--- src/rtl/key_responder.sv ---
// key_responder: req/ack key acceptor with programmable ack delay, key-sequence check and log FIFO
module key_responder #(
  parameter int DELAY = 2,
  parameter int DEPTH = 4
) (
  input  logic       clk,
  input  logic       rst,
  input  logic       req,
  input  logic [3:0] req_key,
  output logic       ack,
  output logic       out_valid,
  output logic [3:0] out_key,
  input  logic       out_ready,
  output logic       seq_err,
  output logic [7:0] xfer_count
);
  localparam int AW = $clog2(DEPTH);
  typedef enum logic [1:0] {IDLE, WAIT, ACK} state_t;
  state_t state;
  logic [3:0] cnt;
  logic [3:0] mem [DEPTH];
  logic [AW-1:0] wp, rp;
  logic [AW:0] used;
  logic first;
  logic [3:0] prev;
  logic push, pop, full;
  assign full = used == (AW+1)'(DEPTH);
  assign push = state == ACK && req;
  assign pop = out_valid && out_ready;
  assign ack = state == ACK;
  assign out_valid = used != '0;
  assign out_key = mem[rp];
  always_ff @(posedge clk)
    if (push) mem[wp] <= req_key;
  always_ff @(posedge clk) begin
    if (rst) begin
      state <= IDLE;
      cnt <= '0;
      wp <= '0;
      rp <= '0;
      used <= '0;
      seq_err <= 1'b0;
      xfer_count <= '0;
      first <= 1'b1;
      prev <= '0;
    end else begin
      if (state == IDLE && req && !full) begin
        state <= DELAY == 0 ? ACK : WAIT;
        cnt <= 4'(DELAY);
      end else if (state == WAIT) begin
        cnt <= cnt - 4'd1;
        if (cnt == 4'd1) state <= ACK;
      end else if (state == ACK) begin
        state <= IDLE;
      end
      if (push) begin
        wp <= wp + 1'b1;
        xfer_count <= xfer_count + 8'd1;
        prev <= req_key;
        first <= 1'b0;
        if (!first && req_key != prev + 4'd1) seq_err <= 1'b1;
      end
      if (pop) rp <= rp + 1'b1;
      used <= used + (AW+1)'(push) - (AW+1)'(pop);
    end
  end
endmodule

--- config.mk ---
export PLATFORM = asap7
export DESIGN_NAME = key_responder
export DESIGN_NICKNAME = d
export VERILOG_FILES = /design/src/rtl/key_responder.sv
export SDC_FILE = /design/constraint.sdc
export NUM_CORES = 1
export LEC_CHECK = 0
export ABC_AREA = 0
export BUFFER_PORTS_ARGS = -buffer_cell BUFx2_ASAP7_75t_R
export CORE_UTILIZATION = 35
export CORNER = BC
export CTS_BUF_LIST = BUFx4_ASAP7_75t_R BUFx8_ASAP7_75t_R
export CTS_CLUSTER_SIZE = 12
export DETAILED_ROUTE_END_ITERATION = 8
export PLACE_DENSITY = 0.54
export SETUP_SLACK_MARGIN = 2.0
export SYNTH_ARGS = -nofsm -noshare
export SYNTH_HDL_FRONTEND = slang
export SYNTH_SLANG_ARGS = --single-unit
--- constraint.sdc ---
# times in ps, capacitances in fF
create_clock -name clk -period 260 [get_ports clk]
set_clock_uncertainty 10 [all_clocks]
set_input_delay 26 -clock clk [delete_from_list [all_inputs] [get_ports clk]]
set_output_delay 26 -clock clk [all_outputs]
set_load 10 [all_outputs]
==> flow_summary.yaml, run 1 <==
outcome:
  status: "completed"
floorplanning:
  initial_core_util_pct: 35.8
  rows: 34
  core_um2: 85.3
  dieWidth_um: 11.3
  die_h_um: 11.3
  num_io_pins: 23
  dieArea_um2: 128
yosys:
  synth_seq_area_share_pct: 43.0
  yosys-top-cells-area: "DFFHQNx1, NAND2x1, OA21x2"
  synth_flop_cell: "DFFHQNx1"
  synth_xor_area_share_pct: 5.35
  avgSynthCellArea_um2: 0.133
  netlist_area_um2: 30.5
  synth_top_cell_by_area: "DFFHQNx1"
  synth-warning-count: 1
  synth_compound_area_share_pct: 19.6
  ys_types: 31
  netlist.area_leader.share_pct: 43.0
  ys_ff_latch: 45
  synth_simple_gate_area_share_pct: 24.7
  postSynthCellCount: 230
  synth_fa_ha_area_share_pct: 0.669
  synth_comb_area_leader: "simple AND/OR/NAND/NOR gates"
  synth-async-reset-ratio_pct: 0
  postSynthNetCount: 239
cts:
  htree_levels: 2
  cts_sinks: 45
  root_buffer: "BUFx4"
  post_cts_resized: 0
  post-cts-setup-buffers: 0
  tritoncts: "built"
  clkSlewWorstSetupHoldPaths_ps: 19
  cts_buffer_depth: 2
  numCtsBuffers: 5
  clk_latency_ps: 43
setup_path:
  cp_top_family: "flip-flops"
  rr_startpoint: "used[0]"
  endpoint: "out_key[1]"
  critPathMaxStageDelay_ps: 80
  startpoint_type: "register"
  cp-end-kind: "primary output"
  slowest_stage: "DFFHQNx1"
  cp.depth: 4
  crit_type: "register to primary output"
  ff2ff_setup_slack_ps: 30
  worst_r2r_endpoint: "used[2]"
  worstRegToRegCells: 8
  worstPathBufferInverterCount: 1
  cp.required_ps: 224
  crit_arrival_ps: 203
  path_cells: "NAND2x1, OA211x2, AO21x1, BUFx2"
  critPathMaxFanout: 16
power_and_ir_drop:
  powerDensity_nw_per_um2: 22700
  power_leakage_nw: 22.1
  peakVddDrop_mv: 5.13
place:
  dpl.hpwl_um: 349
  port_buffers: 22
  post-place-cells: 312
  place.gp.congestion: 0.519
sta:
  setup_violations: 0
  final_max_slew_viol_count: 0
  final_hold_viol_count: 0
  relSlewSlack_pct: 63.3
  finalCriticalPeriod_ps: 239
  rsz0062_at_grt: "no"
  totalNegativeSetupSlack_ps: 0
  fmax_ghz: 4.18
  fin_crit_sh_pct: 92.1
  worst_pin_slew_ps: 118
layout:
  area_growth_pct: 14.2
  fin_nets: 266
  drive_above_1_share_pct: 38.0
  fin_cells: 326
  multi_input_area_um2: 15.4
  seq_area_um2: 13.1
  fill_cells: 465
  antenna_cells: 0
detailed_routing:
  firstDrtPassIters: 2
  vias: 1911
  drc: 0
  routed_via_density: 5.86
  finalWirelength_um: 487
  final_antenna_net_count: 0
  routed-wl-m4_um: 25
  wl_per_cell_um: 1.49
  detail_route.iter0.violations: 63
  m3WireLength_um: 223
  wl_m2_um: 220
global_routing:
  first_global_vias: 1912
  grt_pass1_wl_um: 831
  use_m3_pct: 9.94
  grt-ovfl-total: 0
  grtUsagem4_pct: 1.96
  busiest_layer: "M2"
  grt_use_total_pct: 5.13
  grt_use_m2_pct: 11.5
  grt_max_degree: 25
job:
  cap_violations: 0
min_path:
  hold_path_class: "input pin to register"
cell families after synthesis:
kind of cell,after synthesis
adder cells (fa/ha/maj),1
XOR/XNOR,10
AO/OA/AOI/OAI,55
buffers and inverters,39
AND/OR/NAND/NOR,80
flip-flops,45
layout make-up:
type                    count  area share, %
multi-input cells         146           44.1
flip-flops and latches     45           37.7
repair buffers             30           6.37
well taps                  68           5.70
inverters                  29           3.69
clock buffers               7           2.26
clock inverters             1          0.209
per-layer routing:
layer / up-vias / part of all wire, %
M7: - / 0
M6: 0 / 0
M5: 0 / 3.7
M4: 21 / 5.1
M3: 59 / 46
M2: 1020 / 45
M1: 811 / -
Yosys cell counts (2+ instances only):
cell      count
AND2x2       10
AND3x1       10
AND4x1        2
AO211x2       2
AO21x1       12
AOI21x1       2
BUFx2         9
DFFHQNx1     45
INVx1        28
NAND2x1      31
NAND3x1       2
NOR2x1        6
OA211x2      12
OA21x2       22
OAI21x1       5
OR3x1         5
OR4x1         6
XNOR2x1       2
XNOR2x2       6
XOR2x2        2
per-stage QoR:
| step | hold WS, ps | utilization (%) | instance area, µm² | power [mW] | setup slack (ps) |
|---|---|---|---|---|---|
| 2_1_floorplan | 11.2 | - | 30.5 | 0.595 | 13.0 |
| 3_3_place_gp | 28.9 | 39.3 | 33.5 | 0.640 | 28.3 |
| 3_5_place_dp | 29.0 | 39.3 | 33.5 | 0.640 | 25.7 |
| 4_1_cts | 0.764 | 40.8 | 34.8 | 0.795 | 18.4 |
| 5_1_grt | 0.0959 | 40.8 | 34.8 | 0.814 | 11.5 |
| 6_report | 0.813 | 40.8 | 34.8 | 0.789 | 20.6 |
layout by cell type, fill, tap and decap left out, drive strengths merged, types with 5 or more instances in the layout:
cell type   n
INV        30
AO21       12
OR4         7
NAND2      32
XNOR2       8
AND2       10
NOR2        6
OAI21       5
OA211      12
OR3         6
AND3       11
BUF        37
OA21       22
DFFHQN     45
report_power, final:
group,leakage (nW),switching (mW),internal (mW)
logic,14.8,0.157,0.135
clock network,0.658,0.0843,0.0746
registers,6.70,0.0290,0.308
total,22.1,0.271,0.518
how the worst min path moves through the flow:
stage / start / to / slack (ps) / depth (start not counted)
2_1_floorplan: rst / used[1] / 11 / 1
3_3_place_gp: rst / used[1] / 29 / 2
3_5_place_dp: rst / used[1] / 29 / 2
4_1_cts: rst / first / 0.8 / 3
5_1_grt: rst / first / 0.1 / 3
6_report: rst / first / 0.8 / 3
registers in the layout, summed over array words and instances, names as in the netlist, named ones only:
signal	count
cnt	4
mem	16
rp	2
wp	2
first	1
seq_err	1
xfer_count	8
used	3
state	2
prev	4
worst reg2reg max path, stage by stage, from the launching register on:
cell and delay, ps:
DFFHQNx1 48, AND3x1 33, AO211x2 29, NAND2x1 10, AND2x2 17, FAx1 17
XNOR2x2 28, XNOR2x2 20, AND2x2 14
timing repair:
item | 4_1_cts | 5_1_grt
endpoints found under the setup margin | 0 | 0
hold buffers | 6 | 0
endpoints found under the hold margin | 22 | 0
(Power assumes the default switching activity.)
==> inputs of run 2 (changes only) <==
Clock period 260 ps to 290 ps, I/O delays scaled along.
==> flow_summary.yaml, run 2 (synthesis results as in run 1) <==
layout:
  drive_above_1_share_pct: 37.7
  seq_area_um2: 13.1
  fill_cells: 435
  mostFrequentLayoutCells: "DFFHQNx1, NAND2x1, INVx1, BUFx2, OA21x2"
  final_core_util_pct: 40.7
  area_growth_pct: 13.7
  antenna_cells: 0
  multi_input_area_um2: 15.4
  top_regs: "mem: 16 flops, xfer_count: 8 flops"
  final_common_cell: "DFFHQNx1"
  largest-register: "mem"
  fin_nets: 265
  largest_reg_flops: 16
detailed_routing:
  drc: 0
  wl_m2_um: 225
  m3WireLength_um: 217
  routed.top_layer: "M5"
  final_antenna_net_count: 0
  finalWirelength_um: 482
  firstDrtPassIters: 2
  wl_per_cell_um: 1.48
  vias: 1918
  routed_via_density: 5.90
  routed-wl-m4_um: 21
  detail_route.iter0.violations: 38
cts:
  clk_latency_ps: 43
  htree_levels: 2
  post-cts-setup-buffers: 0
  clkSlewWorstSetupHoldPaths_ps: 21
  cts_buffer_depth: 2
  root_buffer: "BUFx4"
  tritoncts: "built"
  cts_sinks: 45
  cts_hold_buf: 6
  post_cts_resized: 0
  numCtsBuffers: 5
place:
  port_buffers: 22
  place.gp.congestion: 0.494
  dpl.hpwl_um: 340
  pre_cts_slack_ps: 49.3
floorplanning:
  dieWidth_um: 11.3
  die_h_um: 11.3
  dieArea_um2: 128
  num_io_pins: 23
  rows: 34
  initial_core_util_pct: 35.8
  core_um2: 85.3
sta:
  totalNegativeSetupSlack_ps: 0
  holdWs_ps: 1.89
  rsz0062_at_grt: "no"
  fmax_ghz: 4.08
  worst_pin_slew_ps: 116
  final_max_slew_viol_count: 0
  finalCriticalPeriod_ps: 245
  setup_violations: 0
  fin_crit_sh_pct: 84.5
  relSlewSlack_pct: 63.6
  setup_ws_ps: 45.1
  final_hold_viol_count: 0
setup_path:
  cp-end-kind: "primary output"
  worstRegToRegCells: 8
  worst_r2r_endpoint: "used[2]"
  slowest_stage: "DFFHQNx1"
  crit_arrival_ps: 206
  rr_startpoint: "used[1]"
  startpoint_type: "register"
  cp.required_ps: 251
  critPathMaxFanout: 16
  crit_type: "register to primary output"
  critPathMaxStageDelay_ps: 80
  ff2ff_setup_slack_ps: 53
  path_cells: "NAND2x1, OA211x2, AO21x1, BUFx2"
power_and_ir_drop:
  peakVddDrop_mv: 5.10
  switching_share_pct: 34.9
  powerDensity_nw_per_um2: 20100
  power_leakage_nw: 21.9
  p_int_uw: 454
  clkPwrFrac_pct: 19.7
  netSwitchingPower_uw: 244
  p_seq_share_pct: 43.8
  p_comb_share_pct: 36.5
  total_power_uw: 698
global_routing:
  grt-ovfl-total: 0
  grt_pass1_wl_um: 799
  first_global_vias: 1814
  grt_max_degree: 25
  grt_use_total_pct: 4.90
outcome:
  status: "completed"
min_path:
  hold_path_class: "input pin to register"
  whs_endpoint: "first"
  holdCritStartpoint: "rst"
  worstHoldPathCells: 3
job:
  cap_violations: 0
-- run 2: changes by cell type in the layout (fill, tap and decap cells not counted), sizes merged --
cell  change
BUF       -1
-- run 2: routing by layer --
metal | GRT usage, % | vias to the layer above
M1 | - | 810
M2 | 11.4 | 1040
M3 | 9.20 | 46
M4 | 1.70 | 22
M5 | 1.80 | 0
M6 | 0 | 0
M7 | 0 | -
-- run 2: layout make-up --
| type | count | area share (%) |
|---|---|---|
| inverter | 29 | 3.70 |
| clock inverter | 1 | 0.252 |
| timing repair buffer | 29 | 6.14 |
| clock buffer | 7 | 2.06 |
| multi-input combinational | 146 | 44.3 |
| sequential | 45 | 37.8 |
| tap | 68 | 5.72 |
-- run 2: stage by stage --
| step | cells | cell area (µm²) |
|---|---|---|
| after global placement | 311 | 33.4 |
| after floorplan | 230 | 30.5 |
| after detailed placement | 311 | 33.4 |
| final | 325 | 34.7 |
| after CTS | 325 | 34.7 |
| after global routing | 325 | 34.7 |
-- run 2: worst max path at each step --
stage,start,endpoint,depth (start not counted)
2_1_floorplan,used[1],used[2],9
3_3_place_gp,used[1],used[2],8
3_5_place_dp,used[1],used[2],8
4_1_cts,register,out_key[1],4
5_1_grt,register,out_key[1],4
6_report,register,out_key[1],4
-- run 2: power groups by stage --
stage | sequential [mW] | combinational, mW | clock, mW
6_report | 0.306 | 0.255 | 0.138
5_1_grt | 0.308 | 0.265 | 0.146
4_1_cts | 0.307 | 0.256 | 0.140
3_5_place_dp | 0.316 | 0.253 | 0
3_3_place_gp | 0.316 | 0.253 | 0
2_1_floorplan | 0.309 | 0.224 | 0
-- run 2: worst max-delay path: cells and delay by family (launching register included) --
family | cells | cell delay, ps
flops | 1 | 80
buf+inv | 1 | 25
simple gates | 1 | 9
compound gates | 2 | 45
